Note: the PDK is modified. The flow below ran on ASAP7 with modified .lib files, in which the cells' delays, pin capacitances and power were randomly rescaled. The results are therefore not those of the original ASAP7. The other PDK files (.lef, .gds, wire RC) are unchanged.

`config.mk`:
```
export PLATFORM = asap7
export DESIGN_NAME = screen_mmio_responder
export DESIGN_NICKNAME = d
export VERILOG_FILES = /design/src/rtl/screen_pkg.sv /design/src/rtl/vga_timing_gen.sv /design/src/rtl/screen_mmio_responder.sv
export SDC_FILE = /design/constraint.sdc
export NUM_CORES = 1
export LEC_CHECK = 0
export BC_NLDM_LIB_FILES = /design/modified/asap7sc7p5t_AO_RVT_FF_nldm_211120.lib /design/modified/asap7sc7p5t_INVBUF_RVT_FF_nldm_220122.lib /design/modified/asap7sc7p5t_OA_RVT_FF_nldm_211120.lib /design/modified/asap7sc7p5t_SIMPLE_RVT_FF_nldm_211120.lib /design/modified/asap7sc7p5t_SEQ_RVT_FF_nldm_220123.lib
export BUFFER_PORTS_ARGS = -buffer_cell BUFx2_ASAP7_75t_R
export CORE_MARGIN = 1
export CORE_UTILIZATION = 49
export CORNER = BC
export CTS_CLUSTER_SIZE = 28
export DETAILED_ROUTE_END_ITERATION = 10
export PLACE_DENSITY = 0.94
export SKIP_LAST_GASP = 1
export SLEW_MARGIN = 20
export SYNTH_ARGS = -nofsm -noshare
export SYNTH_HDL_FRONTEND = slang
export SYNTH_SLANG_ARGS = --single-unit
export TNS_END_PERCENT = 1
```
`constraint.sdc`:
```
# times in ps, capacitances in fF
create_clock -name clock -period 740 [get_ports clock]
set_input_delay 37 -clock clock [delete_from_list [all_inputs] [get_ports clock]]
set_output_delay 37 -clock clock [all_outputs]
set_load 10 [all_outputs]
```
`src/rtl/screen_pkg.sv`:
```
// Shared definitions for the memory-mapped screen peripheral.
//   - register byte offsets inside the peripheral window
//   - bit positions inside the status register
//   - colour register width and type
package screen_pkg;

  localparam logic [63:0] OFFS_COLOR  = 64'd0;
  localparam logic [63:0] OFFS_STATUS = 64'd2;

  localparam int ST_DISP   = 0;
  localparam int ST_VBLANK = 1;
  localparam int ST_IRQ    = 2;

  localparam int COLOR_W = 12;

  typedef logic [COLOR_W-1:0] color_t;

endpackage

```
`src/rtl/vga_timing_gen.sv`:
```
// VGA raster timing: pixel-enable divider plus horizontal/vertical counters.
// Ports:
//   clock        system clock
//   reset        asynchronous active-low reset
//   disp_enable  registered, high inside the visible area
//   hsync        registered, active-low horizontal sync
//   vsync        registered, active-low vertical sync
//   vblank       registered, high on lines at or beyond V_ACTIVE
//   frame_start  combinational, high on the pix_en where both counters wrap to 0,0
module vga_timing_gen #(
  parameter int CLK_DIV  = 2,
  parameter int H_ACTIVE = 640,
  parameter int H_FP     = 16,
  parameter int H_SYNC   = 96,
  parameter int H_BP     = 48,
  parameter int V_ACTIVE = 480,
  parameter int V_FP     = 10,
  parameter int V_SYNC   = 2,
  parameter int V_BP     = 33
) (
  input  logic clock,
  input  logic reset,
  output logic disp_enable,
  output logic hsync,
  output logic vsync,
  output logic vblank,
  output logic frame_start
);

  localparam int H_TOTAL = H_ACTIVE + H_FP + H_SYNC + H_BP;
  localparam int V_TOTAL = V_ACTIVE + V_FP + V_SYNC + V_BP;
  localparam int H_W     = $clog2(H_TOTAL);
  localparam int V_W     = $clog2(V_TOTAL);
  localparam int DIV_W   = (CLK_DIV > 1) ? $clog2(CLK_DIV) : 1;

  localparam logic [DIV_W-1:0] DIV_RELOAD = DIV_W'(CLK_DIV - 1);
  localparam logic [H_W-1:0]   H_LAST     = H_W'(H_TOTAL - 1);
  localparam logic [H_W-1:0]   H_ACT      = H_W'(H_ACTIVE);
  localparam logic [H_W-1:0]   H_SYNC_ON  = H_W'(H_ACTIVE + H_FP);
  localparam logic [H_W-1:0]   H_SYNC_OFF = H_W'(H_ACTIVE + H_FP + H_SYNC);
  localparam logic [V_W-1:0]   V_LAST     = V_W'(V_TOTAL - 1);
  localparam logic [V_W-1:0]   V_ACT      = V_W'(V_ACTIVE);
  localparam logic [V_W-1:0]   V_SYNC_ON  = V_W'(V_ACTIVE + V_FP);
  localparam logic [V_W-1:0]   V_SYNC_OFF = V_W'(V_ACTIVE + V_FP + V_SYNC);

  logic [DIV_W-1:0] div_cnt;
  logic [H_W-1:0]   h_count;
  logic [V_W-1:0]   v_count;
  logic             pix_en;
  logic             h_wrap;
  logic             v_wrap;

  // Divider counts down; terminal count 0 is the pixel strobe. Starting at 0
  // out of reset makes the first frame begin on the very first clock.
  assign pix_en      = (div_cnt == '0);
  assign h_wrap      = (h_count == H_LAST);
  assign v_wrap      = (v_count == V_LAST);
  assign frame_start = pix_en && h_wrap && v_wrap;

  always_ff @(posedge clock or negedge reset) begin
    if (!reset) begin
      div_cnt     <= '0;
      h_count     <= '0;
      v_count     <= '0;
      // Reset values match what the counters at 0,0 would produce.
      disp_enable <= 1'b1;
      hsync       <= 1'b1;
      vsync       <= 1'b1;
      vblank      <= 1'b0;
    end else begin
      div_cnt <= pix_en ? DIV_RELOAD : div_cnt - 1'b1;
      if (pix_en) begin
        if (h_wrap) begin
          h_count <= '0;
          v_count <= v_wrap ? '0 : v_count + 1'b1;
        end else begin
          h_count <= h_count + 1'b1;
        end
      end
      disp_enable <= (h_count < H_ACT) && (v_count < V_ACT);
      hsync       <= !((h_count >= H_SYNC_ON) && (h_count < H_SYNC_OFF));
      vsync       <= !((v_count >= V_SYNC_ON) && (v_count < V_SYNC_OFF));
      vblank      <= (v_count >= V_ACT);
    end
  end

endmodule

```
`src/rtl/screen_mmio_responder.sv`:
```
// Memory-mapped screen peripheral: VGA timing plus a colour register and a
// pollable status register on the data-memory bus.
//   BASE_ADDR+0 : colour (write-only, 12-bit RGB 4:4:4, applied at next frame)
//   BASE_ADDR+2 : status (read-only, {irq_flag, vblank, disp_enable})
// Ports:
//   clock, reset            system clock, async active-low reset
//   sel, address            decoder hit and byte address
//   mem_write, data_in      store strobe and data
//   mem_read, data_out      load strobe and zero-latency load data
//   hsync, vsync            active-low syncs
//   red, green, blue        4-bit pixel colour, zero outside the visible area
//   irq                     frame interrupt (only with FRAME_IRQ_EN)
// Build option: define FRAME_IRQ_EN to add the sticky frame interrupt flag.
module screen_mmio_responder
  import screen_pkg::*;
#(
  parameter logic [63:0] BASE_ADDR = 64'h0200_0000_0000_0000,
  parameter int CLK_DIV  = 2,
  parameter int H_ACTIVE = 640,
  parameter int H_FP     = 16,
  parameter int H_SYNC   = 96,
  parameter int H_BP     = 48,
  parameter int V_ACTIVE = 480,
  parameter int V_FP     = 10,
  parameter int V_SYNC   = 2,
  parameter int V_BP     = 33
) (
  input  logic        clock,
  input  logic        reset,
  input  logic        sel,
  input  logic [63:0] address,
  input  logic        mem_write,
  input  logic        mem_read,
  input  logic [63:0] data_in,
  output logic [63:0] data_out,
  output logic        hsync,
  output logic        vsync,
  output logic [3:0]  red,
  output logic [3:0]  green,
  output logic [3:0]  blue
`ifdef FRAME_IRQ_EN
  ,
  output logic        irq
`endif
);

  logic   disp_enable;
  logic   vblank;
  logic   frame_start;
  logic   color_wr;
  logic   status_rd;
  logic   irq_flag;
  logic   unused_data;
  color_t color_pending;
  color_t color_active;

  vga_timing_gen #(
    .CLK_DIV (CLK_DIV),
    .H_ACTIVE(H_ACTIVE),
    .H_FP    (H_FP),
    .H_SYNC  (H_SYNC),
    .H_BP    (H_BP),
    .V_ACTIVE(V_ACTIVE),
    .V_FP    (V_FP),
    .V_SYNC  (V_SYNC),
    .V_BP    (V_BP)
  ) u_timing (
    .clock      (clock),
    .reset      (reset),
    .disp_enable(disp_enable),
    .hsync      (hsync),
    .vsync      (vsync),
    .vblank     (vblank),
    .frame_start(frame_start)
  );

  assign color_wr    = sel && mem_write && (address == BASE_ADDR + OFFS_COLOR);
  assign status_rd   = sel && mem_read  && (address == BASE_ADDR + OFFS_STATUS);
  assign unused_data = ^data_in[63:COLOR_W];

  // Active colour only moves at the frame boundary so a frame never tears.
  // A write landing on the boundary clock is seen next frame, because the
  // boundary samples the pending value from before that write.
  always_ff @(posedge clock or negedge reset) begin
    if (!reset) begin
      color_pending <= '0;
      color_active  <= '0;
    end else begin
      if (frame_start) color_active  <= color_pending;
      if (color_wr)    color_pending <= data_in[COLOR_W-1:0];
    end
  end

`ifdef FRAME_IRQ_EN
  // Sticky frame flag; a new frame outranks a clearing status read.
  always_ff @(posedge clock or negedge reset) begin
    if (!reset)           irq_flag <= 1'b0;
    else if (frame_start) irq_flag <= 1'b1;
    else if (status_rd)   irq_flag <= 1'b0;
  end
  assign irq = irq_flag;
`else
  assign irq_flag = 1'b0;
`endif

  assign {red, green, blue} = disp_enable ? color_active : '0;

  // Gated by reset so the bus sees zero while the block is held in reset.
  always_comb begin
    data_out = '0;
    if (status_rd && reset) begin
      data_out[ST_DISP]   = disp_enable;
      data_out[ST_VBLANK] = vblank;
      data_out[ST_IRQ]    = irq_flag;
    end
  end

endmodule

```
`asap7_excerpts/config.mk`:
```
# From asap7/config.mk (excerpt)
# A value set with ?= is a default, which the design's own settings replace.
export DONT_USE_CELLS          = *x1p*_ASAP7* *xp*_ASAP7*
export DONT_USE_CELLS          += SDF* ICG*
export MIN_ROUTING_LAYER       ?= M2
export MIN_CLK_ROUTING_LAYER   ?= M4
export MAX_ROUTING_LAYER       ?= M7
```
`asap7_excerpts/tech.lef`:
```
# From asap7/lef/asap7_tech_1x_201209.lef (excerpt)
LAYER M2
  TYPE ROUTING ;
  DIRECTION HORIZONTAL ;
  WIDTH 0.018 ;
  PITCH 0.045 0.036 ;
END M2
LAYER M3
  TYPE ROUTING ;
  DIRECTION VERTICAL ;
  PITCH 0.036 ;
  WIDTH 0.018 ;
END M3
LAYER M4
  TYPE ROUTING ;
  DIRECTION HORIZONTAL ;
  PITCH 0.048 ;
  WIDTH 0.024 ;
END M4
LAYER M5
  TYPE ROUTING ;
  DIRECTION VERTICAL ;
  PITCH 0.048 ;
  WIDTH 0.024 ;
END M5
LAYER M6
  TYPE ROUTING ;
  DIRECTION HORIZONTAL ;
  PITCH 0.064 ;
  WIDTH 0.032 ;
END M6
LAYER M7
  TYPE ROUTING ;
  DIRECTION VERTICAL ;
  PITCH 0.064 ;
  WIDTH 0.032 ;
  TYPE ROUTING ;
  DIRECTION VERTICAL ;
END M7
# From asap7/lef/asap7sc7p5t_28_R_1x_220121a.lef (excerpt)
SITE asap7sc7p5t
  CLASS CORE ;
  SIZE 0.054 BY 0.270 ;
END asap7sc7p5t
```
`asap7_excerpts/setRC.tcl`:
```
# From asap7/setRC.tcl (excerpt)
# kohm/um and fF/um, for estimates until the routed wires are extracted.
set_layer_rc -layer M2 -resistance 4.62311E-02 -capacitance 1.84542E-01
set_layer_rc -layer M3 -resistance 3.63251E-02 -capacitance 1.53955E-01
set_layer_rc -layer M4 -resistance 2.03083E-02 -capacitance 1.89434E-01
set_layer_rc -layer M5 -resistance 1.93005E-02 -capacitance 1.71593E-01
set_layer_rc -layer M6 -resistance 1.18619E-02 -capacitance 1.76146E-01
set_layer_rc -layer M7 -resistance 1.25311E-02 -capacitance 1.47030E-01
set_wire_rc -signal -resistance 3.23151E-02 -capacitance 1.73323E-01
set_wire_rc -clock -resistance 5.13971E-02 -capacitance 1.44549E-01
```
`asap7_excerpts/modified/cells.lib`:
```
/* modified .lib (not the original values) */
/* Excerpt of the modified library that the flow read. It holds, for a selection of cell families,
   the type with the most total area after synthesis of run 1. It also covers part of the worst
   setup path after layout of run 1. Some of that path's arcs have their delay table, with only the
   index points near the path's slews and loads. Further tables are examples, with their first few
   index points only. All files have the units and conditions of the first. Other cells, attributes
   and tables are omitted. */
/* /design/modified/asap7sc7p5t_AO_RVT_FF_nldm_211120.lib (modified) */
library (asap7sc7p5t_AO_RVT_FF_nldm_211120) {
  delay_model : table_lookup;
  capacitive_load_unit (1,ff);
  leakage_power_unit : "1pW";
  time_unit : "1ps";
  voltage_unit : "1V";
  input_threshold_pct_fall : 50;
  input_threshold_pct_rise : 50;
  nom_voltage : 0.77;
  output_threshold_pct_fall : 50;
  output_threshold_pct_rise : 50;
  slew_lower_threshold_pct_fall : 10;
  slew_lower_threshold_pct_rise : 10;
  slew_upper_threshold_pct_fall : 90;
  slew_upper_threshold_pct_rise : 90;
  lu_table_template (delay_template_7x7_x1) {
    variable_1 : input_net_transition;
    variable_2 : total_output_net_capacitance;
  }
  cell (AOI21x1_ASAP7_75t_R) {
    area : 0.11664;
    leakage_power () {
      value : 48.4756;
    }
    pin (Y) {
      direction : output;
      function : "(!A1 * !B) + (!A2 * !B)";
      timing () {
        related_pin : "A1";
        timing_sense : negative_unate;
        timing_type : combinational;
        cell_rise (delay_template_7x7_x1) {
          index_1 ("5, 10");
          index_2 ("0.36, 0.72, 1.44");
          values ( \
            "7.46017, 8.75546, 11.2234", \
            "8.63544, 10.0754, 12.5861" \
          );
        }
      }
    }
    pin (A1) {
      direction : input;
      capacitance : 1.00423;
    }
    pin (A2) {
      direction : input;
      capacitance : 0.882714;
    }
    pin (B) {
      direction : input;
      capacitance : 1.00571;
    }
  }
}
/* /design/modified/asap7sc7p5t_INVBUF_RVT_FF_nldm_220122.lib (modified) */
library (asap7sc7p5t_INVBUF_RVT_FF_nldm_211120) {
  lu_table_template (delay_template_7x7_x1) {
    variable_1 : input_net_transition;
    variable_2 : total_output_net_capacitance;
  }
  power_lut_template (power_template_7x7_x1) {
    variable_1 : input_transition_time;
    variable_2 : total_output_net_capacitance;
  }
  cell (BUFx2_ASAP7_75t_R) {
    area : 0.0729;
    leakage_power () {
      value : 80.8901;
    }
    pin (Y) {
      direction : output;
      function : "A";
      timing () {
        related_pin : "A";
        timing_sense : positive_unate;
        timing_type : combinational;
        cell_rise (delay_template_7x7_x1) {
          index_1 ("5, 10, 20");
          index_2 ("1.44, 2.88");
          values ( \
            "21.5594, 25.4449", \
            "24.15, 28.0256", \
            "28.7409, 32.5923" \
          );
        }
      }
      internal_power () {
        related_pin : "A";
        rise_power (power_template_7x7_x1) {
          index_1 ("5, 10");
          index_2 ("1.44, 2.88");
          values ( \
            "0.263609, 0.275639", \
            "0.255719, 0.266194" \
          );
        }
      }
    }
    pin (A) {
      direction : input;
      capacitance : 0.536649;
    }
  }
  cell (INVx1_ASAP7_75t_R) {
    area : 0.04374;
    leakage_power () {
      value : 33.5947;
    }
    pin (Y) {
      direction : output;
      function : "!A";
      timing () {
        related_pin : "A";
        timing_sense : negative_unate;
        timing_type : combinational;
        cell_rise (delay_template_7x7_x1) {
          index_1 ("5, 10, 20");
          index_2 ("0.72, 1.44, 2.88");
          values ( \
            "9.62687, 13.2874, 20.4552", \
            "12.3664, 16.4044, 23.5399", \
            "16.2435, 21.6071, 30.0589" \
          );
        }
      }
    }
    pin (A) {
      direction : input;
      capacitance : 0.670042;
    }
  }
}
/* /design/modified/asap7sc7p5t_OA_RVT_FF_nldm_211120.lib (modified) */
library (asap7sc7p5t_OA_RVT_FF_nldm_211120) {
  lu_table_template (delay_template_7x7_x1) {
    variable_1 : input_net_transition;
    variable_2 : total_output_net_capacitance;
  }
  cell (OA21x2_ASAP7_75t_R) {
    area : 0.10206;
    leakage_power () {
      value : 73.4037;
    }
    pin (Y) {
      direction : output;
      function : "(A1 * B) + (A2 * B)";
      timing () {
        related_pin : "A1";
        timing_sense : positive_unate;
        timing_type : combinational;
        cell_rise (delay_template_7x7_x1) {
          index_1 ("5, 10, 20");
          index_2 ("1.44, 2.88, 5.76");
          values ( \
            "24.617, 28.5999, 35.4225", \
            "26.9172, 30.9011, 37.7183", \
            "31.3273, 35.2702, 42.0735" \
          );
        }
      }
    }
    pin (A1) {
      direction : input;
      capacitance : 0.60599;
    }
    pin (A2) {
      direction : input;
      capacitance : 0.63552;
    }
    pin (B) {
      direction : input;
      capacitance : 0.623595;
    }
  }
}
/* /design/modified/asap7sc7p5t_SIMPLE_RVT_FF_nldm_211120.lib (modified) */
library (asap7sc7p5t_SIMPLE_RVT_FF_nldm_250407) {
  lu_table_template (delay_template_7x7) {
    variable_1 : input_net_transition;
    variable_2 : total_output_net_capacitance;
  }
  power_lut_template (power_template_7x7) {
    variable_1 : input_transition_time;
    variable_2 : total_output_net_capacitance;
  }
  cell (AND2x2_ASAP7_75t_R) {
    area : 0.08748;
    cell_leakage_power : 54.8337;
    leakage_power () {
      value : 54.8337;
    }
    pin (Y) {
      direction : output;
      function : "(A * B)";
      timing () {
        related_pin : "A";
        timing_sense : positive_unate;
        timing_type : combinational;
        cell_rise (delay_template_7x7) {
          index_1 ("5, 10, 20");
          index_2 ("1.44, 2.88, 5.76");
          values ( \
            "17.0054, 19.9172, 24.9401", \
            "18.1404, 21.0495, 26.0658", \
            "20.1661, 23.0906, 28.1218" \
          );
        }
      }
    }
    pin (A) {
      direction : input;
      capacitance : 0.599459;
    }
    pin (B) {
      direction : input;
      capacitance : 0.611632;
    }
  }
  cell (NAND2x1_ASAP7_75t_R) {
    area : 0.08748;
    cell_leakage_power : 60.6089;
    leakage_power () {
      value : 60.6089;
    }
    pin (Y) {
      direction : output;
      function : "(!A) + (!B)";
      timing () {
        related_pin : "A";
        timing_sense : negative_unate;
        timing_type : combinational;
        cell_rise (delay_template_7x7) {
          index_1 ("5, 10, 20");
          index_2 ("0.72, 1.44, 2.88");
          values ( \
            "7.52229, 9.46448, 13.2398", \
            "9.11216, 11.066, 14.867", \
            "11.9255, 14.2502, 18.2011" \
          );
        }
      }
    }
    pin (A) {
      direction : input;
      capacitance : 0.809235;
    }
    pin (B) {
      direction : input;
      capacitance : 0.810412;
    }
  }
  cell (NOR2x1_ASAP7_75t_R) {
    area : 0.08748;
    cell_leakage_power : 28.8999;
    leakage_power () {
      value : 28.8999;
    }
    pin (Y) {
      direction : output;
      function : "(!A * !B)";
      timing () {
        related_pin : "A";
        timing_sense : negative_unate;
        timing_type : combinational;
        cell_rise (delay_template_7x7) {
          index_1 ("80, 160, 320");
          index_2 ("11.52, 23.04");
          values ( \
            "65.7778, 103.82", \
            "82.1676, 126.063", \
            "105.048, 158.839" \
          );
        }
      }
    }
    pin (A) {
      direction : input;
      capacitance : 1.1657;
    }
    pin (B) {
      direction : input;
      capacitance : 1.18148;
    }
  }
  cell (OR2x2_ASAP7_75t_R) {
    area : 0.08748;
    pin (Y) {
      direction : output;
      function : "(A) + (B)";
      timing () {
        related_pin : "B";
        timing_sense : positive_unate;
        timing_type : combinational;
        cell_fall (delay_template_7x7) {
          index_1 ("40, 80, 160");
          index_2 ("1.44, 2.88, 5.76");
          values ( \
            "43.1049, 47.4004, 54.5139", \
            "53.9259, 58.4373, 65.7254", \
            "68.9336, 73.897, 81.5405" \
          );
        }
      }
    }
    pin (A) {
      direction : input;
      capacitance : 0.430589;
    }
    pin (B) {
      direction : input;
      capacitance : 0.429032;
    }
  }
  cell (OR4x1_ASAP7_75t_R) {
    area : 0.10206;
    cell_leakage_power : 66.9243;
    leakage_power () {
      value : 66.9243;
    }
    pin (Y) {
      direction : output;
      function : "(A) + (B) + (C) + (D)";
      internal_power () {
        related_pin : "D";
        rise_power (power_template_7x7) {
          index_1 ("5, 10, 20");
          index_2 ("0.72, 1.44");
          values ( \
            "0.22797, 0.235393", \
            "0.225996, 0.233541", \
            "0.223473, 0.228757" \
          );
        }
      }
    }
    pin (A) {
      direction : input;
      capacitance : 0.492698;
    }
    pin (B) {
      direction : input;
      capacitance : 0.460234;
    }
    pin (C) {
      direction : input;
      capacitance : 0.459251;
    }
    pin (D) {
      direction : input;
      capacitance : 0.472832;
    }
  }
  cell (OR5x1_ASAP7_75t_R) {
    area : 0.11664;
    pin (Y) {
      direction : output;
      function : "(A) + (B) + (C) + (D) + (E)";
      timing () {
        related_pin : "E";
        timing_sense : positive_unate;
        timing_type : combinational;
        cell_fall (delay_template_7x7) {
          index_1 ("10, 20, 40");
          index_2 ("2.88, 5.76, 11.52");
          values ( \
            "69.1451, 83.5858, 108.631", \
            "71.6096, 86.0287, 111.075", \
            "75.6859, 90.1586, 115.218" \
          );
        }
      }
    }
    pin (A) {
      direction : input;
      capacitance : 0.425505;
    }
    pin (B) {
      direction : input;
      capacitance : 0.391858;
    }
    pin (C) {
      direction : input;
      capacitance : 0.390355;
    }
    pin (D) {
      direction : input;
      capacitance : 0.39066;
    }
    pin (E) {
      direction : input;
      capacitance : 0.421237;
    }
  }
  cell (TIEHIx1_ASAP7_75t_R) {
    area : 0.04374;
    cell_leakage_power : 0.735119;
    leakage_power () {
      value : 0.735119;
    }
    pin (H) {
      direction : output;
      function : "1";
    }
  }
  cell (XOR2x2_ASAP7_75t_R) {
    area : 0.16038;
    cell_leakage_power : 99.3636;
    leakage_power () {
      value : 99.3636;
    }
    pin (Y) {
      direction : output;
      function : "(A * !B) + (!A * B)";
      timing () {
        related_pin : "A";
        timing_sense : non_unate;
        timing_type : combinational;
        cell_rise (delay_template_7x7) {
          index_1 ("5, 10, 20");
          index_2 ("1.44, 2.88");
          values ( \
            "39.9005, 44.3661", \
            "42.4351, 46.9078", \
            "46.843, 51.3194" \
          );
        }
      }
    }
    pin (A) {
      direction : input;
      capacitance : 1.03566;
    }
    pin (B) {
      direction : input;
      capacitance : 1.12501;
    }
  }
}
/* /design/modified/asap7sc7p5t_SEQ_RVT_FF_nldm_220123.lib (modified) */
library (asap7sc7p5t_SEQ_RVT_FF_nldm_220123) {
  lu_table_template (delay_template_7x7) {
    variable_1 : input_net_transition;
    variable_2 : total_output_net_capacitance;
  }
  power_lut_template (passive_power_template_7x1) {
    variable_1 : input_transition_time;
  }
  cell (DFFASRHQNx1_ASAP7_75t_R) {
    area : 0.37908;
    leakage_power () {
      value : 205.925;
    }
    pin (QN) {
      direction : output;
      function : "IQN";
      timing () {
        related_pin : "CLK";
        timing_sense : non_unate;
        timing_type : rising_edge;
        cell_fall (delay_template_7x7) {
          index_1 ("40, 80");
          index_2 ("1.44, 2.88, 5.76, 11.52");
          values ( \
            "88.5465, 99.9784, 117.424, 145.555", \
            "98.5163, 109.955, 127.393, 155.554" \
          );
        }
      }
    }
    pin (CLK) {
      direction : input;
      capacitance : 0.402522;
      internal_power () {
        when : "(!D * !RESETN * !SETN * !QN)";
        rise_power (passive_power_template_7x1) {
          index_1 ("5, 10");
          values ( \
            "0.28767, 0.283508" \
          );
        }
      }
    }
    pin (D) {
      direction : input;
      capacitance : 0.498743;
    }
    pin (RESETN) {
      direction : input;
      capacitance : 0.642327;
    }
    pin (SETN) {
      direction : input;
      capacitance : 0.931568;
    }
    ff (IQN,IQNN) {
      clear : "!SETN";
      clocked_on : "CLK";
      next_state : "!D";
      preset : "!RESETN";
    }
  }
}
```
Results with the modified .lib:
The excerpt's cells in the synthesized netlist of run 1
Cells by type: DFFASRHQNx1 (count 49, total area 18.575 um^2); BUFx2 (count 75, total area 5.468 um^2); OR4x1 (count 37, total area 3.776 um^2); OA21x2 (count 25, total area 2.552 um^2); OR5x1 (count 19, total area 2.216 um^2); NOR2x1 (count 17, total area 1.487 um^2); AOI21x1 (count 12, total area 1.400 um^2); XOR2x2 (count 8, total area 1.283 um^2); INVx1 (count 27, total area 1.181 um^2); AND2x2 (count 5, total area 0.437 um^2); NAND2x1 (count 5, total area 0.437 um^2); OR2x2 (count 5, total area 0.437 um^2); TIEHIx1 (count 1, total area 0.044 um^2); types not in the excerpt (10) (count 33, total area 3.645 um^2); total (count 318, total area 42.938 um^2).

Worst setup path after layout of run 1, arc by arc
Extracted parasitics: loads include the wires, and delays are computed at the effective capacitance, not at the whole load.

Kind: reg-to-reg. Clock arrival at the launching flip-flop: 66.6 ps.

Arc by arc: DFFASRHQNx1 (pins CLK -> QN, edges rise -> fall, wire delay to the input 0.0 ps, input slew 42.4 ps, output load 3.83 fF, cell delay 106.2 ps); OR2x2 (pins B -> Y, edges fall -> fall, wire delay to the input 0.2 ps, input slew 58.8 ps, output load 0.65 fF, cell delay 45.8 ps); OR5x1 (pins E -> Y, edges fall -> fall, wire delay to the input 0.1 ps, input slew 13.1 ps, output load 6.91 fF, cell delay 89.0 ps); OR3x1 (pins B -> Y, edges fall -> fall, wire delay to the input 0.8 ps, input slew 75.1 ps, output load 12.55 fF, cell delay 104.4 ps); NOR2x1 (pins A -> Y, edges fall -> rise, wire delay to the input 2.0 ps, input slew 118.6 ps, output load 14.97 fF, cell delay 85.0 ps); NOR2x1 (pins A -> Y, edges rise -> fall, wire delay to the input 1.4 ps, input slew 134.2 ps, output load 0.67 fF, cell delay 27.3 ps).

Arrival time: 528.8 ps. Required time: 803.9 ps. Setup slack: 275.1 ps.

Results with the modified .lib:
==> results.txt, run 1 <==
status = complete, no violations
worst rel slew slack = 0.309
Max rail drop VDD = 0.867 mV
row cnt = 34
vias in the first global route = 3310
die width = 11.4 µm
Cell variety after synth = 23
worst min path class = input port to asynchronous set/reset pin
Yosys reg bits = 49
Filler cells = 458
Root Buffer = BUFx2
WS Path Type = flip-flop to flip-flop
share of the synthesized area in the top cell type = 0.433
Design Area, Final = 51.8 µm²
DRC = 0
PwrDens = 2730 nW/µm²
Longest Clk Path Bufs = 2
synth warn = 1
FF-to-FF End = u_timing.v_count[9]
CP Launch Point = u_timing.h_count[2]
die height = 11.4 µm
largest net degree at the start of global routing = 52
GPL Wtd Cong = 0.589
detailed-route via count = 3284
CTS Buf Count = 5
WL final = 929 µm
area of the mapped netlist = 42.9 µm²
first-pass GRT wire length = 1.42 mm
reg2reg start = u_timing.h_count[2]
largest cells by area after synthesis = DFFASRHQNx1, BUFx2, OR4x1, OA21x2, OR5x1
Setup-failing EPs final = 0
Initial Util = 0.504
Final Hold Fails = 0
total track usage = 0.0851
Worst R2R Path Depth = 5
Tightest Pin Transition = 221 ps
Starting DRT DRC Count = 83
Cell Area, Placed = 51.0 µm²
Crit. End Element = flip-flop
core area = 85.3 µm²
Highest Clock Rate = 2.15 GHz
Routed Antenna Nets = 0
Slew Limit Fails = 0
final net count = 587
Critical path destination = u_timing.v_count[9]
Clock Skew = 6.58 ps
vias per cell = 6.28
# clock sinks = 49
ratio of final minimum period to clock period = 0.628
drt wl/cell = 1.78 µm
Seq/Total Area, Yosys = 0.433
total gr overflow = 0
later-pin clock latency in the skew report = 69 ps
post-synthesis cell count = 318
drt first pass iters = 4
Post-CTS Repair Setup Buffers = 0
critical path fanouts, max = 15
RSZ-0062 raised after global routing = no
Ports = 211
multi-input logic area = 17.5 µm²
dpl hpwl = 759 µm
CTS resizes = 0
H-Tree Depth = 2
Min Hold Slack = 2.24 ps
number of antenna diodes = 0
R2R setup slack = 275 ps
P_leak = 20.3 nW
CTS tree = done
synthesis-to-layout area growth = 20.7%
number of max-cap violations = 0
Mean Syn Cell Area = 0.135 µm²
Tmin final = 465 ps
area leader, netlist = DFFASRHQNx1
data required time at the worst endpoint = 804 ps
port buffer count = 96
clock transition at the registers of the reported paths = 47 ps
die footprint = 129 µm²
crit path DAT = 529 ps
setup TNS after final layout = 0 ps
utilization after layout = 0.608
sequential cell area = 18.6 µm²
fraction of layout cells with a size suffix above 1 = 0.343
crit start category = flip-flop
==> synth_stat cells (all sizes together) <==
| master | n |
|---|---|
| NOR3 | 1 |
| NOR2 | 17 |
| AOI21 | 12 |
| OAI21 | 5 |
| AND2 | 5 |
| NAND2 | 5 |
| OR2 | 5 |
| OR3 | 8 |
| OA211 | 2 |
| OR5 | 19 |
| TIEHI | 1 |
| INV | 27 |
| XOR2 | 8 |
| AO21 | 1 |
| DFFASRHQN | 49 |
| OA21 | 25 |
| AND3 | 4 |
| TIELO | 1 |
| OR4 | 37 |
| BUF | 77 |
| XNOR2 | 6 |
| AND5 | 3 |
==> layout by cell type (no fill, tap or decap), drive strengths merged <==
cell type / synthesis / layout
BUF: 77 / 104
TIELO: 1 / 62
DFFASRHQN: 49 / 49
TIEHI: 1 / 49
OR4: 37 / 37
INV: 27 / 28
OA21: 25 / 25
OR5: 19 / 19
NOR2: 17 / 17
AOI21: 12 / 12
OR3: 8 / 8
XOR2: 8 / 8
XNOR2: 6 / 6
NAND2: 5 / 5
OR2: 5 / 5
OAI21: 5 / 5
AND2: 5 / 5
AND3: 4 / 4
AND5: 3 / 3
OA211: 2 / 2
AO21: 1 / 1
NOR3: 1 / 1
==> cell families (layout without fill, tap and decap cells) <==
family,Yosys count,in the layout,share of synthesized area
AO/OA/AOI/OAI,45,45,0.113
flip-flops,49,49,0.433
other,2,111,0.00204
AND/OR/NAND/NOR,104,104,0.241
XOR/XNOR,14,14,0.0523
buffers and inverters,104,132,0.159
==> stage by stage <==
stage	worst slack (ps)	power [mW]	instances
finish	275	0.142	523
global route	264	0.146	523
CTS	280	0.142	523
detailed placement	290	0.0924	514
global placement	299	0.0922	514
floorplan	313	0.0877	427
==> final cells by class <==
cell class | instances | share of cell area
clock buffers | 7 | 0.0127
clock inverters | 1 | 0.00141
inverters | 27 | 0.0228
multi-input cells | 163 | 0.337
flip-flops and latches | 49 | 0.358
well taps | 68 | 0.0382
tie cells | 111 | 0.0936
repair buffers | 97 | 0.136
==> repair_timing <==
action,4_1_cts,5_1_grt
endpoints found under the setup margin,0,0
hold buffers,1,0
endpoints found under the hold margin,46,0
==> routing by layer <==
| layer | wire, µm | global-route usage |
|---|---|---|
| M2 | 281 | 0.175 |
| M3 | 405 | 0.156 |
| M4 | 133 | 0.0447 |
| M5 | 108 | 0.0470 |
| M6 | 0 | 0 |
| M7 | 0 | 0 |
==> state kept, by name (all words and copies together) (netlist names) <==
register              flops
u_timing.vblank           1
u_timing.hsync            1
u_timing.h_count         10
u_timing.v_count         10
color_active             12
u_timing.div_cnt          1
u_timing.vsync            1
u_timing.disp_enable      1
color_pending            12
==> critical path: stages (launching register included) <==
cell	delay, ps
DFFASRHQNx1	106
OR2x2	46
OR5x1	89
OR3x1	104
NOR2x1	85
NOR2x1	27
==> where the power goes <==
| group | internal (mW) | switching [mW] | leakage (nW) |
|---|---|---|---|
| registers | 0.0498 | 0 | 5.50 |
| logic | 0.00912 | 0.0326 | 14.3 |
| clock network | 0.0228 | 0.0272 | 0.495 |
| total | 0.0817 | 0.0599 | 20.3 |
==> worst min-delay path by stage <==
stage / from / endpoint / slack (ps) / cells after the start
after floorplan: reset / u_timing.disp_enable / -10 / 0
after global placement: color_pending[8] / color_active[8] / 65 / 1
after detailed placement: color_pending[11] / color_active[11] / 66 / 1
after CTS: reset / u_timing.h_count[7] / 7 / 2
after global routing: reset / u_timing.h_count[6] / 2 / 2
final: reset / u_timing.h_count[6] / 2 / 2
Power figures use the tool's default switching activity.
==> inputs of run 2 (changes only) <==
- CORE_UTILIZATION: 49 -> 45
- PLACE_DENSITY: 0.94 -> 0.88
- clock period: 740 -> 448 ps (I/O delays scaled with it)
Results with the modified .lib:
==> results.txt, run 2 (synthesis gave the netlist of run 1 again) <==
total track usage = 0.0803
final setup margin = 33.3 ps
Post-CTS Hold Buffers = 13
number of antenna diodes = 0
Cell Area, Placed = 51.5 µm²
Setup-failing EPs final = 0
Root Buffer = BUFx2
crit path DAT = 460 ps
ratio of final minimum period to clock period = 0.926
Place WS = 43.7 ps
port buffer count = 96
die width = 11.8 µm
GPL Wtd Cong = 0.568
CTS tree = done
Filler cells = 506
row cnt = 35
commonest non-fill, non-tap cell in the layout = BUFx2
Regs by FF count = color_active: 12 flops, color_pending: 12 flops
data required time at the worst endpoint = 493 ps
Post-CTS Repair Setup Buffers = 0
Highest Clock Rate = 2.41 GHz
RSZ-0062 raised after global routing = no
total gr overflow = 0
Initial Util = 0.467
fraction of layout cells with a size suffix above 1 = 0.365
Routed Antenna Nets = 0
drt wl/cell = 1.74 µm
Slew Limit Fails = 0
first-pass GRT wire length = 1.47 mm
CTS resizes = 0
commonest cells after routing, fill and taps aside = BUFx2, TIELOx1, DFFASRHQNx1, TIEHIx1, OR4x1
Clock Skew = 6.10 ps
setup TNS after final layout = 0 ps
vias per cell = 6.17
PwrDens = 4260 nW/µm²
failing checks = hold timing
die footprint = 138 µm²
vias in the first global route = 3331
worst rel slew slack = 0.515
Ports = 211
WS Path Type = flip-flop to flip-flop
P_leak = 21.3 nW
detailed-route via count = 3336
Min Hold Slack = -2.06 ps
drt first pass iters = 4
worst min path class = input port to asynchronous set/reset pin
Design Area, Final = 53.1 µm²
Final Hold Fails = 4
# clock sinks = 49
core area = 91.9 µm²
WL final = 943 µm
final net count = 604
clock transition at the registers of the reported paths = 45 ps
later-pin clock latency in the skew report = 68 ps
Crit. End Element = flip-flop
DRC = 0
Max rail drop VDD = 1.21 mV
H-Tree Depth = 2
die height = 11.8 µm
status = finished, violations left
synthesis-to-layout area growth = 23.6%
CTS Buf Count = 5
Longest Clk Path Bufs = 2
number of max-cap violations = 0
critical path fanouts, max = 5
Design Power = 0.226 mW
Tightest Pin Transition = 155 ps
crit start category = flip-flop
largest net degree at the start of global routing = 50
Tmin final = 415 ps
Starting DRT DRC Count = 84
dpl hpwl = 786 µm
run 2: cell types whose count changed in the layout (fill, tap and decap cells not counted):
cell / delta
BUFx6f: -1
BUFx3: +5
BUFx2: +12
run 2: cell type report:
cell class	instances	area [µm²]	share of cell area
flip-flops and latches	49	18.6	0.350
multi-input cells	163	17.5	0.329
repair buffers	114	8.38	0.158
tie cells	111	4.86	0.0915
well taps	70	2.04	0.0385
inverters	27	1.18	0.0223
clock buffers	6	0.510	0.00962
clock inverters	1	0.0729	0.00137
run 2: worst paths after layout:
check / end / from / slack, ps / depth (start not counted)
max reg2reg: u_timing.v_count[8] / u_timing.h_count[1] / 33 / 5
min: u_timing.vblank / reset / -2 / 3
min reg2reg: color_active[3] / color_pending[3] / 62 / 1
max in group asynchronous: u_timing.hsync / reset / 354 / 3
max: u_timing.v_count[8] / u_timing.h_count[1] / 33 / 5
min in group clock: color_pending[9] / data_in[9] / 19 / 4
run 2: through the flow:
step | instances | util
2_1_floorplan | 427 | -
3_3_place_gp | 521 | 0.561
3_5_place_dp | 521 | 0.561
4_1_cts | 541 | 0.578
5_1_grt | 541 | 0.578
6_report | 541 | 0.578
run 2: routing by layer:
| metal | share of wire | wire length [µm] | global-route usage | vias up |
|---|---|---|---|---|
| M1 | - | - | - | 1241 |
| M2 | 0.31 | 292 | 0.164 | 1668 |
| M3 | 0.43 | 408 | 0.155 | 306 |
| M4 | 0.12 | 113 | 0.0278 | 121 |
| M5 | 0.14 | 128 | 0.0502 | 0 |
| M6 | 0 | 0 | 0 | 0 |
| M7 | 0 | 0 | 0 | - |
run 2: report_power, final:
group          internal [mW]  switching, mW
clock                 0.0283         0.0434
combinational         0.0173         0.0547
sequential            0.0822              0
total                  0.128         0.0981
run 2: worst max-delay path, cell delays in order (launching register included):
cell and delay (ps):
DFFASRHQNx1 95, OR2x2 38, OR5x1 71, OR5x1 85, OR4x1 57, XOR2x2 47
